--- config.mk ---
export PLATFORM = ihp-sg13g2
export DESIGN_NAME = ex_muldiv_unit
export DESIGN_NICKNAME = d
export VERILOG_FILES = /design/src/rtl/ex_muldiv_unit.sv
export SDC_FILE = /design/constraint.sdc
export NUM_CORES = 2
export LEC_CHECK = 0
export BUFFER_PORTS_ARGS = -buffer_cell sg13g2_buf_2
export CAP_MARGIN = 30
export CORE_ASPECT_RATIO = 0.8
export CORE_MARGIN = 20
export CORE_UTILIZATION = 25
export CTS_CLUSTER_SIZE = 5
export DETAILED_ROUTE_END_ITERATION = 10
export MAX_ROUTING_LAYER = Metal4
export PLACE_DENSITY = 0.41
export SYNTH_ARGS = -nofsm -noshare
export SYNTH_HDL_FRONTEND = slang
export SYNTH_SLANG_ARGS = --single-unit
--- constraint.sdc ---
create_clock -name sysclk -period 5.5 [get_ports sysclk]
set_clock_uncertainty 0.15 [all_clocks]
set_input_delay 0 -clock sysclk [delete_from_list [all_inputs] [get_ports sysclk]]
set_output_delay 0 -clock sysclk [all_outputs]
set_load 0.01 [all_outputs]
--- src/rtl/ex_muldiv_unit.sv ---
// EX-stage multi-cycle mult/div unit owning HI/LO; mult busy 1+MUL_LATENCY, div busy XLEN+2, div-by-zero busy 1.
// Holds the pipeline through combinational EX_MD_Busy; EX_Flush aborts any operation with no HI/LO update.
module ex_muldiv_unit #(
  parameter int XLEN        = 32,
  parameter int MUL_LATENCY = 4
) (
  input  logic            sysclk,
  input  logic            reset,
  input  logic            EX_Flush,
  input  logic [2:0]      EX_MulDivOp,
  input  logic [XLEN-1:0] EX_SrcA,
  input  logic [XLEN-1:0] EX_SrcB,
  output logic            EX_MD_Busy,
  output logic            EX_MD_Done,
  output logic            EX_MD_DivZero,
  output logic [XLEN-1:0] EX_HI,
  output logic [XLEN-1:0] EX_LO
);

  localparam int CW = $clog2((XLEN > MUL_LATENCY) ? XLEN : MUL_LATENCY + 1);
  localparam logic [CW-1:0] MUL_INIT = CW'(MUL_LATENCY - 1);
  localparam logic [CW-1:0] DIV_INIT = CW'(XLEN - 1);

  typedef enum logic [2:0] {
    S_IDLE = 3'd0,
    S_MUL  = 3'd1,
    S_DIV  = 3'd2,
    S_FIX  = 3'd3,
    S_DONE = 3'd4
  } state_t;

  state_t          r_state;
  state_t          w_state_nxt;
  logic [CW-1:0]   r_cnt;
  logic [XLEN-1:0] r_opa;
  logic [XLEN-1:0] r_opb;
  logic [XLEN-1:0] r_rem;
  logic            r_sgn;
  logic            r_neg_q;
  logic            r_neg_r;
  logic [XLEN-1:0] r_hi;
  logic [XLEN-1:0] r_lo;
  logic            r_done;
  logic            r_divzero;

  logic            w_op_mul;
  logic            w_op_div;
  logic            w_op_sgn;
  logic            w_op_mthi;
  logic            w_op_mtlo;
  logic            w_b_zero;
  logic [XLEN-1:0] w_abs_a;
  logic [XLEN-1:0] w_abs_b;

  assign w_op_mul  = (EX_MulDivOp == 3'b001) || (EX_MulDivOp == 3'b010);
  assign w_op_div  = (EX_MulDivOp == 3'b011) || (EX_MulDivOp == 3'b100);
  assign w_op_sgn  = (EX_MulDivOp == 3'b001) || (EX_MulDivOp == 3'b011);
  assign w_op_mthi = (EX_MulDivOp == 3'b101);
  assign w_op_mtlo = (EX_MulDivOp == 3'b110);
  assign w_b_zero  = (EX_SrcB == '0);
  assign w_abs_a   = (w_op_sgn && EX_SrcA[XLEN-1]) ? (~EX_SrcA + 1'b1) : EX_SrcA;
  assign w_abs_b   = (w_op_sgn && EX_SrcB[XLEN-1]) ? (~EX_SrcB + 1'b1) : EX_SrcB;

  // Sign-extend (or zero-extend for multu) so one unsigned 2*XLEN multiply covers both forms.
  logic [2*XLEN-1:0] w_mcand;
  logic [2*XLEN-1:0] w_mplier;
  logic [2*XLEN-1:0] w_prod;
  assign w_mcand  = {{XLEN{r_sgn & r_opa[XLEN-1]}}, r_opa};
  assign w_mplier = {{XLEN{r_sgn & r_opb[XLEN-1]}}, r_opb};
  assign w_prod   = w_mcand * w_mplier;

  // Restoring step: r_opa shifts the dividend out MSB-first while quotient bits shift in.
  logic [XLEN:0]   w_shift;
  logic [XLEN:0]   w_trial;
  logic [XLEN-1:0] w_fix_q;
  logic [XLEN-1:0] w_fix_r;
  assign w_shift = {r_rem, r_opa[XLEN-1]};
  assign w_trial = w_shift - {1'b0, r_opb};
  assign w_fix_q = r_neg_q ? (~r_opa + 1'b1) : r_opa;
  assign w_fix_r = r_neg_r ? (~r_rem + 1'b1) : r_rem;

  always_ff @(posedge sysclk or negedge reset) begin
    if (!reset) begin
      r_state <= S_IDLE;
    end else begin
      r_state <= w_state_nxt;
    end
  end

  always_comb begin
    w_state_nxt = r_state;
    case (r_state)
      S_IDLE: begin
        if (w_op_mul) begin
          w_state_nxt = S_MUL;
        end else if (w_op_div) begin
          w_state_nxt = w_b_zero ? S_DONE : S_DIV;
        end
      end
      S_MUL:   if (r_cnt == '0) w_state_nxt = S_DONE;
      S_DIV:   if (r_cnt == '0) w_state_nxt = S_FIX;
      S_FIX:   w_state_nxt = S_DONE;
      S_DONE:  w_state_nxt = S_IDLE;
      default: w_state_nxt = S_IDLE;
    endcase
    if (EX_Flush) begin
      w_state_nxt = S_IDLE;
    end
  end

  assign EX_MD_Busy = ((r_state == S_IDLE) && (w_op_mul || w_op_div) && !EX_Flush) ||
                      (r_state == S_MUL) || (r_state == S_DIV) || (r_state == S_FIX);

  always_ff @(posedge sysclk or negedge reset) begin
    if (!reset) begin
      r_cnt     <= '0;
      r_opa     <= '0;
      r_opb     <= '0;
      r_rem     <= '0;
      r_sgn     <= 1'b0;
      r_neg_q   <= 1'b0;
      r_neg_r   <= 1'b0;
      r_hi      <= '0;
      r_lo      <= '0;
      r_done    <= 1'b0;
      r_divzero <= 1'b0;
    end else begin
      r_done    <= (w_state_nxt == S_DONE);
      r_divzero <= (r_state == S_IDLE) && !EX_Flush && w_op_div && w_b_zero;
      if (!EX_Flush) begin
        case (r_state)
          S_IDLE: begin
            if (w_op_mthi) r_hi <= EX_SrcA;
            if (w_op_mtlo) r_lo <= EX_SrcA;
            if (w_op_mul) begin
              r_opa <= EX_SrcA;
              r_opb <= EX_SrcB;
              r_sgn <= w_op_sgn;
              r_cnt <= MUL_INIT;
            end else if (w_op_div) begin
              if (w_b_zero) begin
                r_hi <= EX_SrcA;
                r_lo <= '1;
              end else begin
                r_opa   <= w_abs_a;
                r_opb   <= w_abs_b;
                r_rem   <= '0;
                r_neg_q <= w_op_sgn && (EX_SrcA[XLEN-1] ^ EX_SrcB[XLEN-1]);
                r_neg_r <= w_op_sgn && EX_SrcA[XLEN-1];
                r_cnt   <= DIV_INIT;
              end
            end
          end
          S_MUL: begin
            r_cnt <= r_cnt - 1'b1;
            if (r_cnt == '0) begin
              {r_hi, r_lo} <= w_prod;
            end
          end
          S_DIV: begin
            r_cnt <= r_cnt - 1'b1;
            r_opa <= {r_opa[XLEN-2:0], ~w_trial[XLEN]};
            r_rem <= w_trial[XLEN] ? w_shift[XLEN-1:0] : w_trial[XLEN-1:0];
          end
          S_FIX: begin
            r_hi <= w_fix_r;
            r_lo <= w_fix_q;
          end
          default: begin
          end
        endcase
      end
    end
  end

  assign EX_MD_Done    = r_done;
  assign EX_MD_DivZero = r_divzero;
  assign EX_HI         = r_hi;
  assign EX_LO         = r_lo;

endmodule

==> impl_metrics.env <==
export IMPL_dp_slack_ns=-1.28
export IMPL_timing_fmax_ghz=0.160
export IMPL_clk_pin_slew_ns=0.02
export IMPL_r2r_start="r_opb[0]"
export IMPL_avgSynthCellArea_sq_um=11.0
export IMPL_dp_hpwl_mm=379
export IMPL_fin_area_sq_um=158000
export IMPL_worst_path_max_delay_cell="o21ai_1"
export IMPL_synth_seq_cells=172
export IMPL_violations="max-fanout violations, negative setup slack"
export IMPL_cts_buffers=49
export IMPL_wl_metal2_mm=182
export IMPL_cts_tree="built"
export IMPL_drive_above_1_share_pct=9.51
export IMPL_htree_levels=5
export IMPL_synth_common_cells="1850 x nand2_1, 1786 x xnor2_1, 1263 x o21ai_1"
export IMPL_clk_latency_ns=0.32
export IMPL_gp_congestion=0.626
export IMPL_syn_area_sq_um=128000
export IMPL_drv_fanout=1
export IMPL_rsz0062_at_grt="true"
export IMPL_hold_start="EX_SrcA[22]"
export IMPL_ctsLongestPathBuffers=3
export IMPL_die_area_sq_um=570000
export IMPL_hp_class="primary input to flip-flop"
export IMPL_utilization_pct=31.2
export IMPL_holdPathStages=4
export IMPL_detail_route_wl_per_cell_microns=28.4
export IMPL_syn_to_final_growth_pct=23.9
export IMPL_slew_headroom_pct=75.8
export IMPL_synth_most_common_cell="nand2_1"
export IMPL_slowest_delay_ns=0.21
export IMPL_grt_pass1_wl_mm=615
export IMPL_root_buffer="buf_16"
export IMPL_layout_setup_ws_ns=-0.735
export IMPL_rows=168
export IMPL_slew_viol_final=0
export IMPL_ys_warn_count=1
export IMPL_critical_path_class="flip-flop to flip-flop"
export IMPL_synthFlopType="dfrbpq_1"
export IMPL_whs_ns=0.0221
export IMPL_fillers=35824
export IMPL_vias=84594
export IMPL_detailroute_wirelength_metal4_mm=12.8
export IMPL_ant_nets=0
export IMPL_grt_pass1_vias=85479
export IMPL_finalHoldViolations=0
export IMPL_die_w_microns=839
export IMPL_r2r_end="EX_HI[28]"
export IMPL_dr_pass1_iters=5
export IMPL_cap_violations=0
export IMPL_post_route_period_util_pct=113
export IMPL_nets=15207
export IMPL_multiInputGateArea_sq_um=102000
export IMPL_antenna_found_initial=10
export IMPL_status="complete, but fails checks"
export IMPL_initial_utilization_pct=25.2
export IMPL_holdPathEnd="r_opa[22]"
export IMPL_taps=0
export IMPL_grt_usage_pct=12.8
export IMPL_tightest_slew_ns=0.608
export IMPL_setup_violations=17
export IMPL_grt_ovfl_total=0
export IMPL_core_sq_um=507000
export IMPL_cts_sinks=172
export IMPL_placed_area_sq_um=150000
export IMPL_crit_path_start_kind="flip-flop"
export IMPL_grt_start_max_net_pins=17
export IMPL_worstPathRequired_ns=5.53
export IMPL_drc=0
export IMPL_ff_latch_area_sq_um=8460
export IMPL_ys_top_cells_by_area="xnor2_1 20%, nand2_1 11%, o21ai_1 9.0%"
export IMPL_via_per_inst=5.58
export IMPL_fin_crit_ns=6.24
export IMPL_io_pins=137
export IMPL_r2r_worst_path_cells=51
export IMPL_ys_types=37
export IMPL_metal3WireLength_mm=235
export IMPL_cp_common_cell="o21ai_1"
export IMPL_seq_area_frac_synth_pct=6.60
export IMPL_port_buffers=136
export IMPL_syn_instance_count=11563
export IMPL_synth_area_leader_cell="xnor2_1"
export IMPL_syn_nets=11633
export IMPL_drt_wl_total_mm=430
export IMPL_arrival_ns=6.27
export IMPL_reg2reg_slack_ns=-0.74
export IMPL_drtIter0Drc=3525
export IMPL_die_h_microns=679
export IMPL_yosysTopAreaCellShare_pct=20.3
export IMPL_critPathMaxFanout=8
export IMPL_crit_path_end_kind="flip-flop"
-- worst max-delay path: cells and delay by family (launching register included) --
kind,cells,cell delay [ns]
xor gates and xnor gates,2,0.27
buffers and inverters,20,2.24
and+or+nand+nor,8,0.99
DFF,1,0.20
AOI/OAI and AO/OA,20,2.07
muxes,1,0.14
-- how the worst max path moves through the flow --
| stage | start | slack (ns) | end | cells after the start |
|---|---|---|---|---|
| after global placement | r_opb[14] | -1.27 | EX_HI[28] | 41 |
| after detailed placement | r_opb[9] | -1.28 | EX_HI[28] | 46 |
| final | r_opb[0] | -0.74 | EX_HI[28] | 51 |
| after global routing | r_opb[5] | -1.31 | EX_HI[31] | 46 |
| after floorplan | r_opb[10] | 0.43 | EX_HI[31] | 41 |
| after CTS | r_opb[9] | -0.92 | EX_HI[28] | 47 |
-- layout by cell type (no fill, tap or decap), types with 24 or more instances in the layout --
cell,count
nor3_1,170
nor4_1,26
inv_1,247
and3_1,85
a21oi_1,612
nand4_1,252
xor2_1,621
dfrbpq_1,155
dlygate4sd3_1,61
nand3b_1,48
xnor2_1,1786
and2_1,274
or4_1,24
mux2_1,129
nor2b_1,135
a22oi_1,329
buf_4,148
nand2_2,56
buf_16,71
a221oi_1,114
buf_8,258
a21o_1,247
nand3_1,186
o21ai_1,1263
buf_2,754
or2_1,237
buf_1,3795
nor2_1,738
nand2b_1,246
and4_1,37
nand2_1,1814
a21oi_2,59
or3_1,75
-- state kept, by name, indices dropped and copies added (netlist names), 2 cells and up --
| signal | count |
|---|---|
| EX_HI | 32 |
| EX_LO | 32 |
| r_opa | 32 |
| r_opb | 32 |
| r_rem | 32 |
| r_cnt | 5 |
| r_state | 2 |
-- through the flow --
stage | std cells | setup TNS (ns)
after floorplan | 11563 | 0
after global placement | 14662 | -16.01
after detailed placement | 14667 | -17.01
after CTS | 15003 | -12.44
after global routing | 15147 | -24.14
final | 15149 | -7.46
-- cell type report --
| type | count | share of cell area [%] |
|---|---|---|
| clock buffers | 49 | 1.40 |
| flip-flops and latches | 172 | 5.34 |
| multi-input cells | 9634 | 64.2 |
| diodes | 2 | 0.00688 |
| repair buffers | 5038 | 28.2 |
| inverters | 242 | 0.840 |
| clock inverters | 12 | 0.0413 |
-- layer usage --
metal	track usage [%]	vias to the layer above	share of wire [%]
Metal1	-	45055	-
Metal2	17.6	38368	42
Metal3	19.1	1171	55
Metal4	0.397	0	3.0
Metal5	-	-	0
-- timing repair --
| item | in CTS | in global routing |
|---|---|---|
| pin swaps | 259 | 365 |
| endpoints found under the setup margin | 57 | 72 |
| setup buffers | 236 | 176 |
| hold endpoints to repair | 73 | 1 |
| hold buffers | 60 | 1 |
| cloned | 0 | 0 |
| resized for setup | 226 | 218 |
-- cells by family after synthesis --
group	synth area share, %
mux	1.88
xor+xnor	27.4
flops	6.60
compound gates	20.4
buf+inv	14.4
simple gates	29.4
Power is not shown: default switching activity piles up to over one toggle a cycle in this logic, so the estimate is an artifact.
